Note: the PDK is modified. The flow below ran on IHP SG13G2 with a modified .lib file, in which the cells' delays, pin capacitances and power were randomly rescaled. The results are therefore not those of the original IHP SG13G2. The other PDK files (.lef, .gds, wire RC) are unchanged.

File: config.mk
export PLATFORM = ihp-sg13g2
export DESIGN_NAME = cle_key_reader_flat
export DESIGN_NICKNAME = d
export VERILOG_FILES = /design/src/rtl/cle_key_reader_pkg.sv /design/src/rtl/cle_key_reader_if.sv /design/src/rtl/cle_key_reader_access_cycle.sv /design/src/rtl/cle_key_reader.sv /design/src/flat_wrapper.sv
export SDC_FILE = /design/constraint.sdc
export NUM_CORES = 1
export LEC_CHECK = 0
export ABC_AREA = 1
export BUFFER_PORTS_ARGS = -buffer_cell sg13g2_buf_1
export CAP_MARGIN = 5
export CORE_MARGIN = 20
export CORE_UTILIZATION = 35
export CTS_BUF_LIST = sg13g2_buf_8
export DETAILED_ROUTE_END_ITERATION = 12
export HOLD_SLACK_MARGIN = 0.05
export LIB_FILES = /design/modified/sg13g2_stdcell_typ_1p20V_25C.lib
export PLACE_DENSITY = 0.5
export SETUP_SLACK_MARGIN = 0.1
export SYNTH_ARGS = -nofsm -noshare
export SYNTH_HDL_FRONTEND = slang
export SYNTH_SLANG_ARGS = --single-unit
File: constraint.sdc
create_clock -name clk -period 4 [get_ports clk]
set_input_delay 0.4 -clock clk [delete_from_list [all_inputs] [get_ports clk]]
set_output_delay 0.4 -clock clk [all_outputs]
set_load 0.01 [all_outputs]
File: src/rtl/cle_key_reader_pkg.sv
// cle_key_pkg: shared constants and types for the CLE1C8 key reader.
//   - FSM state codes (IDLE, REQ, UNLOCK, READ, RELEASE, FAIL)
//   - unlock address nibble table and key address window
//   - access phase encoding used by cle_access_cycle
package cle_key_pkg;

    localparam logic [2:0] S_IDLE    = 3'd0;
    localparam logic [2:0] S_REQ     = 3'd1;
    localparam logic [2:0] S_UNLOCK  = 3'd2;
    localparam logic [2:0] S_READ    = 3'd3;
    localparam logic [2:0] S_RELEASE = 3'd4;
    localparam logic [2:0] S_FAIL    = 3'd5;

    // BA13..BA12 select the key device window on every access
    localparam logic [1:0] KEY_WIN = 2'b01;

    // BA7..BA4 unlock pattern, entry 0 is presented first
    localparam logic [3:0][3:0] UNLOCK_TBL = {4'h9, 4'hA, 4'h8, 4'h2};

    // phase A: address out, select idle; phase B: select asserted
    typedef enum logic {PH_A = 1'b0, PH_B = 1'b1} phase_e;

    function automatic logic [3:0] unlock_nib(input logic [1:0] idx);
        return UNLOCK_TBL[idx];
    endfunction

endpackage

File: src/rtl/cle_key_reader_if.sv
// cle_key_reader_if: host handshake plus key-device bus bundle.
//   host : start (in), busy/done/error/key_data (out)
//   bus  : bus_req (out), bus_gnt (in), ba/br_w/sser_n (out), sdrd (in)
// master = the reader controller, slave = host/arbiter/key side.
interface cle_key_reader_if #(parameter int KEY_BITS = 16);
    logic                start;
    logic                busy;
    logic                done;
    logic                error;
    logic [KEY_BITS-1:0] key_data;
    logic                bus_req;
    logic                bus_gnt;
    logic [9:0]          ba;
    logic                br_w;
    logic                sser_n;
    logic                sdrd;

    modport master (input start, bus_gnt, sdrd,
                    output busy, done, error, key_data, bus_req, ba, br_w, sser_n);
    modport slave  (output start, bus_gnt, sdrd,
                    input busy, done, error, key_data, bus_req, ba, br_w, sser_n);
endinterface

File: src/rtl/cle_key_reader_access_cycle.sv
// cle_access_cycle: two-clock key access sequencer.
//   go      - load a new access (phase A next clock) with address nibble
//   abort   - drop any access in flight, return to idle outputs
//   capture - qualifies the sample strobe (only read accesses carry data)
//   sser_n  - registered key select, low only in phase B
//   ba_nib  - registered BA7..BA4, 0 when idle
//   active  - an access is on the bus (phase A or B)
//   last_ph - current clock is phase B; the key advances on its ending edge
//   sample  - last_ph qualified by capture: sample sdrd on this edge
module cle_access_cycle
    import cle_key_pkg::*;
(
    input  logic       clk,
    input  logic       rst,
    input  logic       go,
    input  logic       abort,
    input  logic       capture,
    input  logic [3:0] nibble,
    output logic       sser_n,
    output logic [3:0] ba_nib,
    output logic       active,
    output logic       sample,
    output logic       last_ph
);

    phase_e ph;

    always_ff @(posedge clk or posedge rst) begin
        if (rst) begin
            active <= 1'b0;
            ph     <= PH_A;
            sser_n <= 1'b1;
            ba_nib <= 4'h0;
        end else if (abort) begin
            active <= 1'b0;
            ph     <= PH_A;
            sser_n <= 1'b1;
            ba_nib <= 4'h0;
        end else if (go) begin
            // back-to-back accesses reload here on the edge ending phase B
            active <= 1'b1;
            ph     <= PH_A;
            sser_n <= 1'b1;
            ba_nib <= nibble;
        end else if (active && ph == PH_A) begin
            ph     <= PH_B;
            sser_n <= 1'b0;
        end else begin
            active <= 1'b0;
            ph     <= PH_A;
            sser_n <= 1'b1;
            ba_nib <= 4'h0;
        end
    end

    assign last_ph = active && (ph == PH_B);
    assign sample  = last_ph && capture;

endmodule

File: src/rtl/cle_key_reader.sv
// cle_key_reader: wins the shared bus, unlocks the CLE1C8 key with a fixed
// address pattern, then shifts KEY_BITS serial bits from sdrd into key_data.
//   clk, rst    - clock, asynchronous active-high reset
//   bus         - cle_key_reader_if.master (host handshake + key bus)
// Parameters: KEY_BITS (1..32), GNT_TIMEOUT (1..65535 clocks in REQ).
// Optional: CLE_READ_PARITY_EN adds one trailing even-parity bit to READ;
// a mismatch reports error and leaves key_data untouched.
module cle_key_reader
    import cle_key_pkg::*;
#(
    parameter int KEY_BITS    = 16,
    parameter int GNT_TIMEOUT = 255
) (
    input  logic               clk,
    input  logic               rst,
    cle_key_reader_if.master   bus
);

`ifdef CLE_READ_PARITY_EN
    localparam int NREAD = KEY_BITS + 1;
`else
    localparam int NREAD = KEY_BITS;
`endif
    localparam logic [5:0]  LAST_BIT = 6'(NREAD - 1);
    localparam logic [15:0] TO_MAX   = 16'(GNT_TIMEOUT);

    logic [2:0]          state;
    logic                busy_r, done_r, error_r, bus_req_r, gnt_q;
    logic [KEY_BITS-1:0] key_r, stage, stage_sh;
    logic [5:0]          bitcnt;
    logic [1:0]          idx;
    logic [15:0]         tocnt;

    logic                go, abort;
    logic [3:0]          nib;
    logic                seq_sser_n, seq_active, seq_sample, seq_last;
    logic [3:0]          seq_nib;

    cle_access_cycle u_acc (
        .clk     (clk),
        .rst     (rst),
        .go      (go),
        .abort   (abort),
        .capture (state == S_READ),
        .nibble  (nib),
        .sser_n  (seq_sser_n),
        .ba_nib  (seq_nib),
        .active  (seq_active),
        .sample  (seq_sample),
        .last_ph (seq_last)
    );

    assign stage_sh = (stage << 1) | KEY_BITS'(bus.sdrd);

    // Next-access requests to the sequencer; only issued on the edge that
    // enters UNLOCK or ends a phase B, so accesses run back to back.
    always_comb begin
        go    = 1'b0;
        abort = 1'b0;
        nib   = 4'h0;
        case (state)
            S_REQ: if (gnt_q) begin
                go  = 1'b1;
                nib = unlock_nib(2'd0);
            end
            S_UNLOCK: begin
                if (!gnt_q) abort = 1'b1;
                else if (seq_last) begin
                    go  = 1'b1;
                    nib = (idx == 2'd3) ? 4'h0 : unlock_nib(idx + 2'd1);
                end
            end
            S_READ: begin
                if (!gnt_q) abort = 1'b1;
                else if (seq_sample && bitcnt != LAST_BIT) go = 1'b1;
            end
            default: ;
        endcase
    end

    always_ff @(posedge clk or posedge rst) begin
        if (rst) begin
            state     <= S_IDLE;
            busy_r    <= 1'b0;
            done_r    <= 1'b0;
            error_r   <= 1'b0;
            key_r     <= '0;
            stage     <= '0;
            bus_req_r <= 1'b0;
            gnt_q     <= 1'b0;
            bitcnt    <= 6'd0;
            idx       <= 2'd0;
            tocnt     <= 16'd0;
        end else begin
            done_r  <= 1'b0;
            error_r <= 1'b0;
            // grant only counts while we are asking for the bus
            gnt_q   <= bus.bus_gnt & bus_req_r;
            case (state)
                S_IDLE: if (bus.start) begin
                    state     <= S_REQ;
                    busy_r    <= 1'b1;
                    bus_req_r <= 1'b1;
                    tocnt     <= 16'd0;
                end
                S_REQ: begin
                    if (gnt_q) begin
                        state <= S_UNLOCK;
                        idx   <= 2'd0;
                    end else if (tocnt == TO_MAX) begin
                        state     <= S_FAIL;
                        error_r   <= 1'b1;
                        bus_req_r <= 1'b0;
                    end else begin
                        tocnt <= tocnt + 16'd1;
                    end
                end
                S_UNLOCK: begin
                    if (!gnt_q) begin
                        state     <= S_FAIL;
                        error_r   <= 1'b1;
                        bus_req_r <= 1'b0;
                    end else if (seq_last) begin
                        if (idx == 2'd3) begin
                            state  <= S_READ;
                            bitcnt <= 6'd0;
                            stage  <= '0;
                        end else begin
                            idx <= idx + 2'd1;
                        end
                    end
                end
                S_READ: begin
                    if (!gnt_q) begin
                        state     <= S_FAIL;
                        error_r   <= 1'b1;
                        bus_req_r <= 1'b0;
                    end else if (seq_sample) begin
                        bitcnt <= bitcnt + 6'd1;
`ifdef CLE_READ_PARITY_EN
                        if (bitcnt == LAST_BIT) begin
                            bus_req_r <= 1'b0;
                            if ((^stage) == bus.sdrd) begin
                                state  <= S_RELEASE;
                                done_r <= 1'b1;
                                key_r  <= stage;
                            end else begin
                                state   <= S_FAIL;
                                error_r <= 1'b1;
                            end
                        end else begin
                            stage <= stage_sh;
                        end
`else
                        stage <= stage_sh;
                        if (bitcnt == LAST_BIT) begin
                            state     <= S_RELEASE;
                            done_r    <= 1'b1;
                            key_r     <= stage_sh;
                            bus_req_r <= 1'b0;
                        end
`endif
                    end
                end
                S_RELEASE, S_FAIL: begin
                    state  <= S_IDLE;
                    busy_r <= 1'b0;
                end
                default: state <= S_IDLE;
            endcase
        end
    end

    assign bus.busy     = busy_r;
    assign bus.done     = done_r;
    assign bus.error    = error_r;
    assign bus.key_data = key_r;
    assign bus.bus_req  = bus_req_r;
    assign bus.ba       = seq_active ? {KEY_WIN, 4'h0, seq_nib} : 10'h0;
    assign bus.br_w     = seq_active;
    // a dropped grant releases the select in the very cycle it is seen
    assign bus.sser_n   = seq_sser_n | ~gnt_q;

endmodule
File: src/flat_wrapper.sv
// flat-port wrapper written by rule: the top's interface ports become plain ports
module cle_key_reader_flat import cle_key_pkg::*;
#(
    parameter int KEY_BITS    = 16,
    parameter int GNT_TIMEOUT = 255
)
  (clk, rst, bus_start, bus_bus_gnt, bus_sdrd, bus_busy, bus_done, bus_error, bus_key_data, bus_bus_req, bus_ba, bus_br_w, bus_sser_n);
  cle_key_reader_if #(.KEY_BITS(KEY_BITS)) bus_i ();
  input  logic clk;
  input  logic rst;
  input wire logic [$bits(bus_i.start)-1:0] bus_start;
  input wire logic [$bits(bus_i.bus_gnt)-1:0] bus_bus_gnt;
  input wire logic [$bits(bus_i.sdrd)-1:0] bus_sdrd;
  output wire logic [$bits(bus_i.busy)-1:0] bus_busy;
  output wire logic [$bits(bus_i.done)-1:0] bus_done;
  output wire logic [$bits(bus_i.error)-1:0] bus_error;
  output wire logic [$bits(bus_i.key_data)-1:0] bus_key_data;
  output wire logic [$bits(bus_i.bus_req)-1:0] bus_bus_req;
  output wire logic [$bits(bus_i.ba)-1:0] bus_ba;
  output wire logic [$bits(bus_i.br_w)-1:0] bus_br_w;
  output wire logic [$bits(bus_i.sser_n)-1:0] bus_sser_n;
  assign bus_i.start = bus_start;
  assign bus_i.bus_gnt = bus_bus_gnt;
  assign bus_i.sdrd = bus_sdrd;
  assign bus_busy = bus_i.busy;
  assign bus_done = bus_i.done;
  assign bus_error = bus_i.error;
  assign bus_key_data = bus_i.key_data;
  assign bus_bus_req = bus_i.bus_req;
  assign bus_ba = bus_i.ba;
  assign bus_br_w = bus_i.br_w;
  assign bus_sser_n = bus_i.sser_n;
  cle_key_reader #(.KEY_BITS(KEY_BITS), .GNT_TIMEOUT(GNT_TIMEOUT)) u_core (.clk(clk), .rst(rst), .bus(bus_i));
endmodule
File: ihp-sg13g2_excerpts/config.mk
# Excerpt of ihp-sg13g2/config.mk
# The design's config.mk overrides what is set with ?=.
export DONT_USE_CELLS += \
sg13g2_lgcp_1 \
sg13g2_sighold \
sg13g2_slgcp_1 \
sg13g2_dfrbp_2
export MIN_ROUTING_LAYER    ?= Metal2
export MAX_ROUTING_LAYER    ?= Metal5
File: ihp-sg13g2_excerpts/tech.lef
# Excerpt of ihp-sg13g2/lef/sg13g2_tech.lef
LAYER Metal1
  TYPE ROUTING ;
  DIRECTION HORIZONTAL ;
  PITCH 0.42 ;
  WIDTH 0.16 ;
END Metal1
LAYER Metal2
  TYPE ROUTING ;
  DIRECTION VERTICAL ;
  PITCH 0.48 ;
  WIDTH 0.20 ;
END Metal2
LAYER Metal3
  TYPE ROUTING ;
  DIRECTION HORIZONTAL ;
  PITCH 0.42 ;
  WIDTH 0.20 ;
END Metal3
LAYER Metal4
  TYPE ROUTING ;
  DIRECTION VERTICAL ;
  PITCH 0.48 ;
  WIDTH 0.20 ;
END Metal4
LAYER Metal5
  TYPE ROUTING ;
  DIRECTION HORIZONTAL ;
  PITCH 0.42 ;
  WIDTH 0.20 ;
END Metal5
# Excerpt of ihp-sg13g2/lef/sg13g2_stdcell.lef
SITE CoreSite
  CLASS CORE ;
  SIZE 0.48 BY 3.78 ;
END CoreSite
File: ihp-sg13g2_excerpts/setRC.tcl
# Excerpt of ihp-sg13g2/setRC.tcl
# kohm/um and pF/um, for estimates until the routed wires are extracted.
set_layer_rc -layer Metal2 -resistance 2.53519E-03 -capacitance 1.69121E-04
set_layer_rc -layer Metal3 -resistance 1.54329E-03 -capacitance 1.82832E-04
set_layer_rc -layer Metal4 -resistance 6.31424E-04 -capacitance 1.66454E-04
set_layer_rc -layer Metal5 -resistance 6.84051E-04 -capacitance 8.57431E-05
set_wire_rc -signal -resistance 2.07259E-03 -capacitance 1.73072E-04
set_wire_rc -clock -resistance 2.48603E-03 -capacitance 1.44812E-04
File: ihp-sg13g2_excerpts/modified/cells.lib
/* modified .lib (not the original values) */
/* An excerpt, not the whole library; the values are the modified ones that the flow read. It holds,
   for a selection of cell families, the type with the most instances after synthesis (run 1). Some
   cells of the worst setup path after synthesis (run 1) are included. Some of that path's arcs have
   their delay table, with only the index points near the path's slews and loads. The other tables
   are samples, cut to their first index points. Other cells, attributes and tables are omitted. */
/* /design/modified/sg13g2_stdcell_typ_1p20V_25C.lib (modified) */
library (sg13g2_stdcell_typ_1p20V_25C) {
  delay_model : table_lookup;
  capacitive_load_unit (1,pf);
  leakage_power_unit : "1pW";
  time_unit : "1ns";
  voltage_unit : "1V";
  nom_voltage : 1.2;
  power_lut_template (POWER_7x7ds1) {
    variable_1 : input_transition_time;
    variable_2 : total_output_net_capacitance;
  }
  lu_table_template (TIMING_DELAY_7x7ds1) {
    variable_1 : input_net_transition;
    variable_2 : total_output_net_capacitance;
  }
  power_lut_template (passive_POWER_7x1ds1) {
    variable_1 : input_transition_time;
  }
  cell (sg13g2_a22oi_1) {
    area : 10.8486;
    cell_leakage_power : 227.739;
    pin (Y) {
      direction : "output";
      function : "!((A1*A2)+(B1*B2))";
      timing () {
        related_pin : "A1";
        timing_sense : negative_unate;
        timing_type : combinational;
        cell_rise (TIMING_DELAY_7x7ds1) {
          index_1 ("0.0186, 0.0966, 0.174");
          index_2 ("0.001, 0.0234");
          values ( \
            "0.0400157, 0.137307", \
            "0.0607007, 0.161953", \
            "0.0730014, 0.182468" \
          );
        }
      }
    }
    pin (A1) {
      direction : "input";
      capacitance : 0.00294843;
    }
    pin (A2) {
      direction : "input";
      capacitance : 0.00294091;
    }
    pin (B1) {
      direction : "input";
      capacitance : 0.00288598;
    }
    pin (B2) {
      direction : "input";
      capacitance : 0.00286462;
    }
  }
  cell (sg13g2_and2_1) {
    area : 9.072;
    cell_leakage_power : 253.202;
    pin (X) {
      direction : "output";
      function : "(A*B)";
      timing () {
        related_pin : "A";
        timing_sense : positive_unate;
        timing_type : combinational;
        cell_rise (TIMING_DELAY_7x7ds1) {
          index_1 ("0.0186, 0.0966");
          index_2 ("0.001, 0.0234, 0.039");
          values ( \
            "0.0483972, 0.0986099, 0.130513", \
            "0.0718957, 0.122819, 0.154667" \
          );
        }
      }
    }
    pin (A) {
      direction : "input";
      capacitance : 0.00269511;
    }
    pin (B) {
      direction : "input";
      capacitance : 0.00268829;
    }
  }
  cell (sg13g2_buf_1) {
    area : 7.2576;
    cell_leakage_power : 183.126;
    pin (X) {
      direction : "output";
      function : "A";
      timing () {
        related_pin : "A";
        timing_sense : positive_unate;
        timing_type : combinational;
        cell_rise (TIMING_DELAY_7x7ds1) {
          index_1 ("0.0186, 0.0966");
          index_2 ("0.001, 0.0234, 0.039");
          values ( \
            "0.0298205, 0.069189, 0.0953346", \
            "0.0497846, 0.0895368, 0.115725" \
          );
        }
      }
    }
    pin (A) {
      direction : "input";
      capacitance : 0.00196915;
    }
  }
  cell (sg13g2_dfrbpq_1) {
    area : 48.9888;
    cell_leakage_power : 1245.66;
    pin (Q) {
      direction : "output";
      function : "IQ";
      timing () {
        related_pin : "CLK";
        timing_sense : non_unate;
        timing_type : rising_edge;
        cell_rise (TIMING_DELAY_7x7ds1) {
          index_1 ("0.0186, 0.0966, 0.174");
          index_2 ("0.001, 0.0234");
          values ( \
            "0.0937872, 0.132934", \
            "0.11633, 0.155821", \
            "0.131731, 0.17115" \
          );
        }
      }
    }
    pin (CLK) {
      direction : "input";
      capacitance : 0.00265889;
      internal_power () {
        rise_power (passive_POWER_7x1ds1) {
          index_1 ("0.0186, 0.0966");
          values ( \
            "0.00983165, 0.00948784" \
          );
        }
      }
    }
    pin (D) {
      direction : "input";
      capacitance : 0.00136284;
    }
    pin (RESET_B) {
      direction : "input";
      capacitance : 0.00488319;
    }
    ff (IQ,IQN) {
      clear : "RESET_B'";
      clocked_on : "CLK";
      next_state : "D";
    }
  }
  cell (sg13g2_inv_1) {
    area : 5.4432;
    cell_leakage_power : 144.277;
    pin (Y) {
      direction : "output";
      function : "!(A)";
      timing () {
        related_pin : "A";
        timing_sense : negative_unate;
        timing_type : combinational;
        cell_rise (TIMING_DELAY_7x7ds1) {
          index_1 ("0.0186, 0.0966");
          index_2 ("0.001, 0.0234, 0.039");
          values ( \
            "0.0199478, 0.08235, 0.124293", \
            "0.0386384, 0.123558, 0.167172" \
          );
        }
      }
      internal_power () {
        related_pin : "A";
        rise_power (POWER_7x7ds1) {
          index_1 ("0.0186, 0.0966, 0.174");
          index_2 ("0.001, 0.0234, 0.039");
          values ( \
            "0.000926206, 0.00119104, 0.0011874", \
            "0.000925931, 0.00104362, 0.00109038", \
            "0.00103785, 0.00100964, 0.00103789" \
          );
        }
      }
    }
    pin (A) {
      direction : "input";
      capacitance : 0.00295347;
    }
  }
  cell (sg13g2_inv_2) {
    area : 7.2576;
    pin (Y) {
      direction : "output";
      function : "!(A)";
      timing () {
        related_pin : "A";
        timing_sense : negative_unate;
        timing_type : combinational;
        cell_fall (TIMING_DELAY_7x7ds1) {
          index_1 ("0.0186, 0.0966");
          index_2 ("0.001, 0.0468");
          values ( \
            "0.0167837, 0.0695169", \
            "0.0331916, 0.113732" \
          );
        }
      }
    }
    pin (A) {
      direction : "input";
      capacitance : 0.00584513;
    }
  }
  cell (sg13g2_mux2_1) {
    area : 18.144;
    cell_leakage_power : 436.02;
    pin (X) {
      direction : "output";
      function : "(!S*A0)+(S*A1)";
      timing () {
        related_pin : "A0";
        timing_sense : positive_unate;
        timing_type : combinational;
        cell_rise (TIMING_DELAY_7x7ds1) {
          index_1 ("0.0186, 0.0966");
          index_2 ("0.001, 0.0234");
          values ( \
            "0.049768, 0.0942547", \
            "0.0721395, 0.116836" \
          );
        }
      }
    }
    pin (A0) {
      direction : "input";
      capacitance : 0.00272494;
    }
    pin (A1) {
      direction : "input";
      capacitance : 0.00282692;
    }
    pin (S) {
      direction : "input";
      capacitance : 0.0049493;
    }
  }
  cell (sg13g2_nand2_1) {
    area : 7.2576;
    cell_leakage_power : 201.489;
    pin (Y) {
      direction : "output";
      function : "!(A*B)";
      timing () {
        related_pin : "A";
        timing_sense : negative_unate;
        timing_type : combinational;
        cell_fall (TIMING_DELAY_7x7ds1) {
          index_1 ("0.0186, 0.0966, 0.174");
          index_2 ("0.001, 0.0234, 0.039");
          values ( \
            "0.0262299, 0.108004, 0.163458", \
            "0.0460501, 0.144071, 0.200254", \
            "0.0572222, 0.175042, 0.235065" \
          );
        }
      }
      timing () {
        related_pin : "B";
        timing_sense : negative_unate;
        timing_type : combinational;
        cell_fall (TIMING_DELAY_7x7ds1) {
          index_1 ("0.0186, 0.0966, 0.174");
          index_2 ("0.001, 0.0234, 0.039");
          values ( \
            "0.030503, 0.111512, 0.166917", \
            "0.0519341, 0.143602, 0.199689", \
            "0.0643549, 0.170832, 0.229682" \
          );
        }
      }
    }
    pin (A) {
      direction : "input";
      capacitance : 0.00245304;
    }
    pin (B) {
      direction : "input";
      capacitance : 0.0025314;
    }
  }
  cell (sg13g2_nor2_1) {
    area : 7.2576;
    cell_leakage_power : 102.825;
    pin (Y) {
      direction : "output";
      function : "!(A+B)";
      timing () {
        related_pin : "B";
        timing_sense : negative_unate;
        timing_type : combinational;
        cell_rise (TIMING_DELAY_7x7ds1) {
          index_1 ("0.0186, 0.0966, 0.174");
          index_2 ("0.001, 0.0234, 0.039");
          values ( \
            "0.0187852, 0.0889785, 0.136728", \
            "0.0309087, 0.10769, 0.155492", \
            "0.0374573, 0.125318, 0.173802" \
          );
        }
        cell_fall (TIMING_DELAY_7x7ds1) {
          index_1 ("0.0186, 0.0966");
          index_2 ("0.001, 0.0234");
          values ( \
            "0.0116275, 0.0390825", \
            "0.0228941, 0.0634839" \
          );
        }
      }
      internal_power () {
        related_pin : "B";
        rise_power (POWER_7x7ds1) {
          index_1 ("0.0186, 0.0966");
          index_2 ("0.001, 0.0234");
          values ( \
            "0.00133116, 0.00158014", \
            "0.00128145, 0.00142919" \
          );
        }
      }
    }
    pin (A) {
      direction : "input";
      capacitance : 0.00243254;
    }
    pin (B) {
      direction : "input";
      capacitance : 0.00233525;
    }
  }
  cell (sg13g2_nor2_2) {
    area : 10.8864;
    pin (Y) {
      direction : "output";
      function : "!(A+B)";
      timing () {
        related_pin : "A";
        timing_sense : negative_unate;
        timing_type : combinational;
        cell_rise (TIMING_DELAY_7x7ds1) {
          index_1 ("0.0186, 0.0966");
          index_2 ("0.0234, 0.039, 0.0648");
          values ( \
            "0.0562876, 0.0803268, 0.119908", \
            "0.0725559, 0.097017, 0.136822" \
          );
        }
      }
    }
    pin (A) {
      direction : "input";
      capacitance : 0.00464266;
    }
    pin (B) {
      direction : "input";
      capacitance : 0.00448346;
    }
  }
  cell (sg13g2_o21ai_1) {
    area : 9.072;
    cell_leakage_power : 182.362;
    pin (Y) {
      direction : "output";
      function : "!((A1+A2)*B1)";
      timing () {
        related_pin : "A1";
        timing_sense : negative_unate;
        timing_type : combinational;
        cell_rise (TIMING_DELAY_7x7ds1) {
          index_1 ("0.0186, 0.0966");
          index_2 ("0.001, 0.0234, 0.039");
          values ( \
            "0.0501311, 0.16772, 0.248238", \
            "0.0715112, 0.192024, 0.272754" \
          );
        }
      }
    }
    pin (A1) {
      direction : "input";
      capacitance : 0.0030344;
    }
    pin (A2) {
      direction : "input";
      capacitance : 0.00300654;
    }
    pin (B1) {
      direction : "input";
      capacitance : 0.00288867;
    }
  }
  cell (sg13g2_or2_1) {
    area : 9.072;
    cell_leakage_power : 187.279;
    pin (X) {
      direction : "output";
      function : "(A+B)";
      timing () {
        related_pin : "A";
        timing_sense : positive_unate;
        timing_type : combinational;
        cell_rise (TIMING_DELAY_7x7ds1) {
          index_1 ("0.0186, 0.0966, 0.174");
          index_2 ("0.001, 0.0234");
          values ( \
            "0.032129, 0.0697344", \
            "0.0533123, 0.091216", \
            "0.0669733, 0.105372" \
          );
        }
      }
    }
    pin (A) {
      direction : "input";
      capacitance : 0.00222187;
    }
    pin (B) {
      direction : "input";
      capacitance : 0.00206741;
    }
  }
  cell (sg13g2_tielo) {
    area : 7.2576;
    cell_leakage_power : 93.7138;
    pin (L_LO) {
      direction : "output";
      function : "0";
    }
  }
}
# results with the modified .lib
== Yosys cells after proc, flatten, opt, wreduce, memory -nomap -nowiden ==
Index checks and enable logic that the tools add are counted.

* Bits in registers: 70
* Output and inout bits: 32

* Add/subtract/negate cells: 3
* Order comparisons: 1
* Equal/unequal tests: 27
* Multiplexer cells: 75
* Bitwise operators: 5
* Reduce and logical (&&, ||, !) cells: 19

{| class="wikitable"
|+ Operators by type and width
! cell !! count
|-
| $mux 15 || 5
|-
| $mux 16 || 3
|-
| $pmux 16 s2 || 1
|-
| $mux 6 || 5
|-
| $pmux 15 s2 || 1
|-
| $mux 1 || 29
|-
| $mux 4 || 7
|-
| $mux 3 || 9
|-
| $add 16x1->16 const B || 1
|-
| $eq 16x8->1 const B || 1
|-
| $or 16x1->16 || 1
|-
| $ne 2x1->1 const B || 6
|-
| $ne 2x2->1 const B || 6
|-
| $ne 3x3->1 const B || 4
|-
| $pmux 3 s4 || 1
|-
| $pmux 6 s2 || 1
|-
| $reduce_and 6->1 || 2
|-
| $mux 2 || 5
|-
| $mux 9 || 1
|-
| $bmux 4 s2 || 1
|-
| $pmux 4 s2 || 1
|-
| $reduce_and 4->1 || 2
|-
| $reduce_bool 2->1 || 4
|-
| $reduce_and 7->1 || 1
|-
| other kinds (23) || 32
|}

== Depth between registers and ports, before layout ==
Gate-level depths: netlist (run 1).

* Depth after elaboration: 9
* Mapped depth: 13
* Depth with buffers taken out: 13

== Cells and area by module ==
A second synthesis (run 1) with hierarchy kept.

* Cell total of the unflattened synthesis: 419
* Area, all modules: 6,387.8 um2

{| class="wikitable"
|+ By module, submodules not included
! module !! instances !! cells an instance !! area an instance (um2)
|-
| cle_key_reader || 1 || 380 || 5,778.2
|-
| cle_access_cycle || 1 || 39 || 609.6
|}

== Least setup slack after synthesis (run 1) ==
Ideal clock, no wire load.

* Path type: input -> register
* From: input port bus_start
* To: register u_core.tocnt[3]
* Setup time: 0.068 ns
* Data arrival time: 0.757 ns
* Data required time: 3.932 ns
* Path slack: 3.175 ns
* Stages: 9
* Cell sequence: nand2b_1 nand2_1 nor2_2 inv_2 nor2_1 nor2_1 nor2_1 nand2_1 inv_1

* Word-level cells in the longest chain between the ends: 2

{| class="wikitable"
|+ Ends and longest elaborated chain
! item !! RTL line !! text
|-
| start: declaration || flat_wrapper.sv:11 || <nowiki>input wire logic [$bits(bus_i.start)-1:0] bus_start;</nowiki>
|-
| $ne 2x2->1 (no source line) || n/a ||
|-
| $reduce_and 4->1 (no source line) || n/a ||
|-
| end signal: assignment || cle_key_reader.sv:115 || <nowiki>tocnt <= tocnt + 16'd1;</nowiki>
|-
| end: declaration || cle_key_reader.sv:32 || <nowiki>logic [15:0] tocnt;</nowiki>
|}

Every way passes these cells.
A chain may end at the register's enable or synchronous reset.

== Use of the excerpt's cells after synthesis (run 1) ==
{| class="wikitable"
|+ Cells by type
! library cell !! count !! total area (um2)
|-
| dfrbpq_1 || 69 || 3,380.2
|-
| inv_1 || 68 || 370.1
|-
| nor2_1 || 49 || 355.6
|-
| nand2_1 || 23 || 166.9
|-
| a22oi_1 || 17 || 184.4
|-
| mux2_1 || 16 || 290.3
|-
| nor2_2 || 8 || 87.1
|-
| buf_1 || 8 || 58.1
|-
| inv_2 || 7 || 50.8
|-
| o21ai_1 || 6 || 54.4
|-
| or2_1 || 3 || 27.2
|-
| and2_1 || 1 || 9.1
|-
| tielo || 1 || 7.3
|-
| types not in the excerpt (18) || 79 || 876.4
|-
| total || 355 || 5,917.9
|}

== Worst setup path after synthesis (run 1), arc by arc ==
Ideal clock, no wire load.

* Path type: input -> register
* Input arrival: 0.4000 ns

{| class="wikitable"
|+ Arcs
! library cell !! timing arc !! edges !! slew at the input (ns) !! fanout !! load (pF) !! cell delay (ns)
|-
| nand2b_1 || A_N -> Y || rise -> rise || 0.0000 || 3 || 0.0073 || 0.0544
|-
| nand2_1 || B -> Y || rise -> fall || 0.0388 || 2 || 0.0093 || 0.0672
|-
| nor2_2 || A -> Y || fall -> rise || 0.0580 || 8 || 0.0244 || 0.0660
|-
| inv_2 || A -> Y || rise -> fall || 0.0628 || 5 || 0.0119 || 0.0424
|-
| nor2_1 || B -> Y || fall -> rise || 0.0307 || 2 || 0.0048 || 0.0327
|-
| nor2_1 || B -> Y || rise -> fall || 0.0318 || 1 || 0.0023 || 0.0152
|-
| nor2_1 || B -> Y || fall -> rise || 0.0112 || 1 || 0.0025 || 0.0223
|-
| nand2_1 || A -> Y || rise -> fall || 0.0203 || 1 || 0.0029 || 0.0336
|-
| inv_1 || A -> Y || fall -> rise || 0.0270 || 1 || 0.0014 || 0.0230
|}

* Data arrival time: 0.7568 ns
* Data required time: 3.9315 ns
* Path slack: 3.1747 ns

# results with the modified .lib
==> reports/qor.csv, run 1 <==
metric,value,unit
postcts setup bufs,0,
slew margin rel.,93.3,%
HP Start,u_core.idx[1],
CTS resizes,0,
VDD IR max,0.00187,V
final hold violation count,0,
number of port buffers,30,
Worst Hold Class,register to register,
Slew Limit Fails,0,
run status,"complete, but fails checks",
FILL cells,1040,
LEAKAGE,1.03,µW
Setup crit end kind,asynchronous set/reset pin,
clock skew,0.00204,ns
ant diodes,0,
CTS tree,done,
Yosys warnings,1,
critical path class,input pin to asynchronous set/reset pin,
pin count of the biggest net entering global routing,17,
final cycle utilization of the critical path,26.6,%
vias in the first global route,2497,
"Clk pin slew, worst setup/hold paths",0.02,ns
Initial DRC Count,67,
Core Box Area,16200,µm²
clk buf depth,2,
power density cells,191,nW/µm²
total die area,28900,µm²
Post-CTS Hold Fix Bufs,0,
die height,170,µm
achievable frequency,0.941,GHz
GRT Overall Usage,4.55,%
CTS Buf Count,17,
worst slew pin tran,0.168,ns
R2R depth,6,
TNS Setup,0,ns
Final nets,418,
Yosys top cell area share,57.1,%
r2r setup slk,3.13,ns
Synth area leaders,"dfrbpq_1 57%, inv_1 6.3%, nor2_1 6.0%, mux2_1 4.9%, nor3_1 3.4%",
# IOs,37,
unrepaired setup endpoints after global routing,false,
clock latency at the later pin of the worst-skew pair,0.12,ns
r2r endpoint,u_core.bus.key_data[8],
synthesized area,5920,µm²
hold depth,2,
Crit Reg-Reg Startpoint,u_core.bitcnt[2],
failing checks,max-fanout violations,
"Max FO, Critical Path",8,
Tap Cells,0,
share of cells above drive strength 1,11.8,%
Worst Setup SP,rst,
routed len/inst,21.3,µm
RePlAce Congestion,0.487,
num rows,33,
Final HPWL DP,6760,µm
syn avg cell area,16.7,µm²
Die X-Extent,170,µm
CTS root buffer,buf_8,
minimum clock period,1.06,ns
global route overflow,0,
H-tree levels,4,
Netlist cell types,31,
initial antenna violation count,0,
CP Launch Type,input pin,
Worst Path Required,4.02,ns
drt drc,0,
register area share after synthesis,57.1,%
post-synth top area cell,dfrbpq_1,
global-route wire length before repair,14800,µm
vias,2312,
Hold WS,0.163,ns
via/cell ratio,5.48,
pins over their fanout limit,1,
hold endpoint,u_core.idx[1],
#FFs+latches synth,69,
Initial DRT Pass Iterations,4,
Routed WL,8970,µm
Initial Utilization,36.6,%
post-route ant nets,0,
endpoints failing setup,0,
maximum capacitance violations,0,
arrival time at the worst endpoint,1.08,ns
cells after synthesis,355,
Clock Sinks,69,
Synth-to-Final Area Change,11.3,%
[layer usage]
layer / GRT usage (%) / up-vias / routed length, µm
Metal3: 7.97 / 5 / 4280
Metal5: 0 / - / 0
Metal1: - / 1293 / -
Metal2: 10.5 / 1014 / 4660
Metal4: 0 / 0 / 30
[state kept, by name, summed over array words and instances (netlist names)]
name / cells
u_core.bus.busy: 1
u_core.u_acc.sser_n: 1
u_core.state: 3
u_core.u_acc.ba_nib: 3
u_core.bitcnt: 6
u_core.bus.key_data: 16
u_core.bus.bus_req: 1
u_core.u_acc.active: 1
u_core.bus.done: 1
u_core.u_acc.ph: 1
u_core.tocnt: 16
u_core.stage: 15
u_core.idx: 2
u_core.gnt_q: 1
u_core.bus.error: 1
[logic make-up (layout without fill, tap and decap cells)]
family | count (synthesis) | in the layout | share of synthesized area (%)
AO/OA/AOI/OAI | 44 | 44 | 7.59
buffers and inverters | 88 | 150 | 9.99
other | 1 | 6 | 0.123
flip-flops | 69 | 69 | 57.1
multiplexers | 16 | 16 | 4.91
AND/OR/NAND/NOR | 137 | 137 | 20.3
[through the flow]
step / instance area, µm² / power [µW] / utilization, % / std cells / setup WS [ns]
final: 6590 / 1260 / 40.8 / 422 / 2.94
after detailed placement: 6130 / 847 / 37.9 / 394 / 2.80
after CTS: 6590 / 1270 / 40.8 / 422 / 2.91
after floorplan: 5950 / 844 / - / 360 / 2.43
after global placement: 6130 / 847 / 37.9 / 394 / 2.81
after global routing: 6590 / 1300 / 40.8 / 422 / 2.85
[cells in the final DEF (no fill, tap or decap)]
cell	count
nor4_1	2
nand3_1	5
nor2_2	8
nor2b_1	8
buf_1	46
buf_8	17
nor4_2	1
nand2_1	23
inv_2	7
o21ai_1	6
inv_4	1
or2_1	3
nand2_2	5
nor3_1	22
nand2b_1	1
dfrbpq_1	69
inv_1	79
nand4_1	1
nor2b_2	3
mux2_1	16
a21o_1	1
tielo	6
a21oi_1	17
a22oi_1	17
nand2b_2	1
nor3_2	4
and2_1	1
a21oi_2	3
nor2_1	49
[cell type report]
| cell class | count | area (µm²) | area share [%] |
|---|---|---|---|
| tie cells | 6 | 43.5 | 0.661 |
| inverters | 76 | 432 | 6.55 |
| clock buffers | 17 | 401 | 6.08 |
| flip-flops and latches | 69 | 3380 | 51.3 |
| repair buffers | 46 | 334 | 5.07 |
| multi-input cells | 197 | 1940 | 29.4 |
| clock inverters | 11 | 59.9 | 0.909 |
[synthesized netlist by cell type]
cell type and instances:
nand2_1 23, nor4_2 1, buf_8 2, inv_4 1, nand2b_2 1, dfrbpq_1 69, a21oi_2 3, buf_2 1
nand3_1 5, and2_1 1, tielo 1, a22oi_1 17, nor2_1 49, nand2_2 5, nor3_2 4, nor2_2 8
buf_16 1, nor4_1 2, nor3_1 22, inv_1 68, nand2b_1 1, or2_1 3, mux2_1 16, buf_1 8
inv_2 7, o21ai_1 6, a21oi_1 17, nand4_1 1, a21o_1 1, nor2b_1 8, nor2b_2 3
[power by group]
group | total, µW | switching (µW) | internal (µW)
clock network | 413 | 180 | 232
registers | 831 | 0 | 831
logic | 12.1 | 10.5 | 1.52
total | 1260 | 190 | 1060
[how the worst max path moves through the flow]
| stage | end | slack [ns] |
|---|---|---|
| final | u_core.bitcnt[1] | 2.94 |
| after global routing | u_core.stage[2] | 2.85 |
| after detailed placement | u_core.bus.done | 2.80 |
| after global placement | u_core.bitcnt[0] | 2.81 |
| after floorplan | u_core.bitcnt[0] | 2.43 |
| after CTS | u_core.bitcnt[1] | 2.91 |
[critical path, cell delays in order]
cell   delay, ns
buf_1       0.03
inv_1       0.13
buf_1       0.13
buf_1       0.13
buf_1       0.13
buf_1       0.14
No activity file was read; power rests on OpenSTA's default activity.
==> run 2: changes to the inputs <==
- ABC_AREA: 1 -> 0
- clock period: 4 -> 1.03 ns (I/O delays scaled with it)
# results with the modified .lib
==> run 2 against run 1 <==
  * The flow still finishes with violations (max-fanout violations)
  * Clock skew increased by 0.0084 ns
  * Register-to-register slack worse by 2.9 ns
  * Sequential power grew to 4.5 times the previous value
  * Clock power grew to 3.9 times the previous value
  * Worst hold slack worse by 0.043 ns
  * Critical path type is now register to register
  * First-iteration DRC count rose by 7.5%
==> reports/qor.csv, run 2 <==
metric,value,unit
final hold violation count,0,
pins over their fanout limit,1,
critical path cell sequence,nor2b_2 > nand4_1 > nor4_2 > buf_2 > mux2_1,
clock skew,0.0104,ns
CTS tree,done,
Final HPWL DP,6730,µm
endpoints failing setup,0,
# IOs,37,
total power,6250,µW
"Max FO, Critical Path",8,
CTS root buffer,buf_8,
Initial DRT Pass Iterations,4,
most frequent cells in the layout,"69 x dfrbpq_1, 59 x buf_1, 36 x inv_1",
LEAKAGE,1.03,µW
VDD IR max,0.0110,V
maximum capacitance violations,0,
final cycle utilization of the critical path,80.9,%
post-synth top area cell,dfrbpq_1,
Core Box Area,16000,µm²
"most common cell after layout, fill and taps aside",dfrbpq_1,
post-route ant nets,0,
drt drc,0,
run status,"complete, but fails checks",
"Clk pin slew, worst setup/hold paths",0.02,ns
CP Launch Type,register,
critical path class,register to register,
Initial Utilization,36.2,%
achievable frequency,1.20,GHz
die height,169,µm
slew margin rel.,92.0,%
minimum clock period,0.833,ns
CTS Buf Count,17,
Clock Sinks,69,
Synth-to-Final Area Change,13.5,%
#FFs+latches synth,69,
Worst Path Required,1.07,ns
Worst Hold Class,input pin to register,
power density cells,947,nW/µm²
arrival time at the worst endpoint,0.88,ns
via/cell ratio,5.91,
Die X-Extent,169,µm
unrepaired setup endpoints after global routing,false,
worst slew pin tran,0.201,ns
pin count of the biggest net entering global routing,17,
RePlAce Congestion,0.512,
ys flop type,dfrbpq_1,
vias in the first global route,2395,
GRT Overall Usage,4.69,%
ant diodes,0,
register area share after synthesis,58.2,%
num rows,33,
"Buf+Inv Stages, Crit Path",1,
Yosys top cell area share,58.2,%
failing checks,max-fanout violations,
Yosys warnings,1,
synth cell count leaders,"69 x dfrbpq_1, 26 x inv_1, 26 x o21ai_1",
clock latency at the later pin of the worst-skew pair,0.12,ns
syn avg cell area,18.3,µm²
share of cells above drive strength 1,7.65,%
Setup crit end kind,register,
Slew Limit Fails,0,
Crit path max-delay family,simple AND/OR/NAND/NOR gates,
"count leader, synth",dfrbpq_1,
Critical Path Max Stage Delay,0.19,ns
vias,2316,
Final nets,388,
Routed WL,9110,µm
clk buf depth,2,
TNS Setup,0,ns
routed len/inst,23.2,µm
Synth area leaders,"dfrbpq_1 58%, mux2_1 5.3%, o21ai_1 4.1%, a21oi_1 3.1%, a22oi_1 2.8%",
global route overflow,0,
initial antenna violation count,0,
Initial DRC Count,72,
final worst slack,0.197,ns
total die area,28500,µm²
global-route wire length before repair,15100,µm
Netlist cell types,33,
dpl ws,0.131,ns
number of port buffers,30,
synthesized area,5810,µm²
slowest cell on the critical path,nand4_1,
cells after synthesis,318,
Tap Cells,0,
H-tree levels,4,
-- run 2: what timing repair did --
| item | CTS | global route |
|---|---|---|
| endpoints found under the setup margin | 0 | 18 |
| gates resized for setup | 0 | 1 |
| hold buffers | 0 | 1 |
| setup buffers | 0 | 2 |
| hold endpoints to repair | 0 | 1 |
-- run 2: per-stage QoR --
stage	hold WS [ns]	util (%)	instance area [µm²]	std cells
final	0.120	41.1	6600	392
after CTS	0.0694	40.9	6560	389
after detailed placement	0.168	38.0	6090	361
after global placement	0.169	38.0	6090	361
after global routing	0.111	41.1	6600	392
after floorplan	0.160	-	5850	323
-- run 2: logic make-up (layout without fill, tap and decap cells) --
logic type                count (synthesis)  in the layout  share of synthesized area, %
other                                     1              6                         0.125
and+or+nand+nor                         108            108                          17.3
xor gates and xnor gates                  7              7                          1.75
muxes                                    17             17                          5.31
AOI/OAI and AO/OA                        67             67                          11.4
DFF                                      69             69                          58.2
buffers and inverters                    49            118                          5.96
-- run 2: final timing paths --
check,start,endpoint,slack [ns],cells after the start
min in group asynchronous,rst,u_core.stage[3],0.15,2
setup reg to reg,u_core.gnt_q,u_core.bus.key_data[0],0.20,5
hold / removal,bus_sdrd,u_core.bus.key_data[0],0.12,2
max in group asynchronous,rst,u_core.state[2],0.63,4
setup / recovery,u_core.gnt_q,u_core.bus.key_data[0],0.20,5
hold reg to reg,u_core.bus.busy,u_core.bus.busy,0.17,2
-- run 2: layout make-up --
| class | count | area, µm² |
|---|---|---|
| clock buffer | 17 | 401 |
| timing repair buffer | 64 | 481 |
| tie | 6 | 43.5 |
| multi-input combinational | 199 | 2090 |
| sequential | 69 | 3380 |
| inverter | 26 | 143 |
| clock inverter | 11 | 59.9 |
| fill | 998 | 9450 |
-- run 2: power breakdown --
part	internal, µW	total [µW]	switching (µW)
Combinational	244	844	600
Sequential	3610	3780	164
Clock	902	1620	721
Total	4760	6250	1490
-- run 2: metal layers --
layer | wire length (µm) | up-vias | track usage (%)
Metal5 | 0 | - | 0
Metal4 | 108 | 0 | 0
Metal3 | 4490 | 19 | 8.16
Metal1 | - | 1282 | -
Metal2 | 4510 | 1015 | 10.9
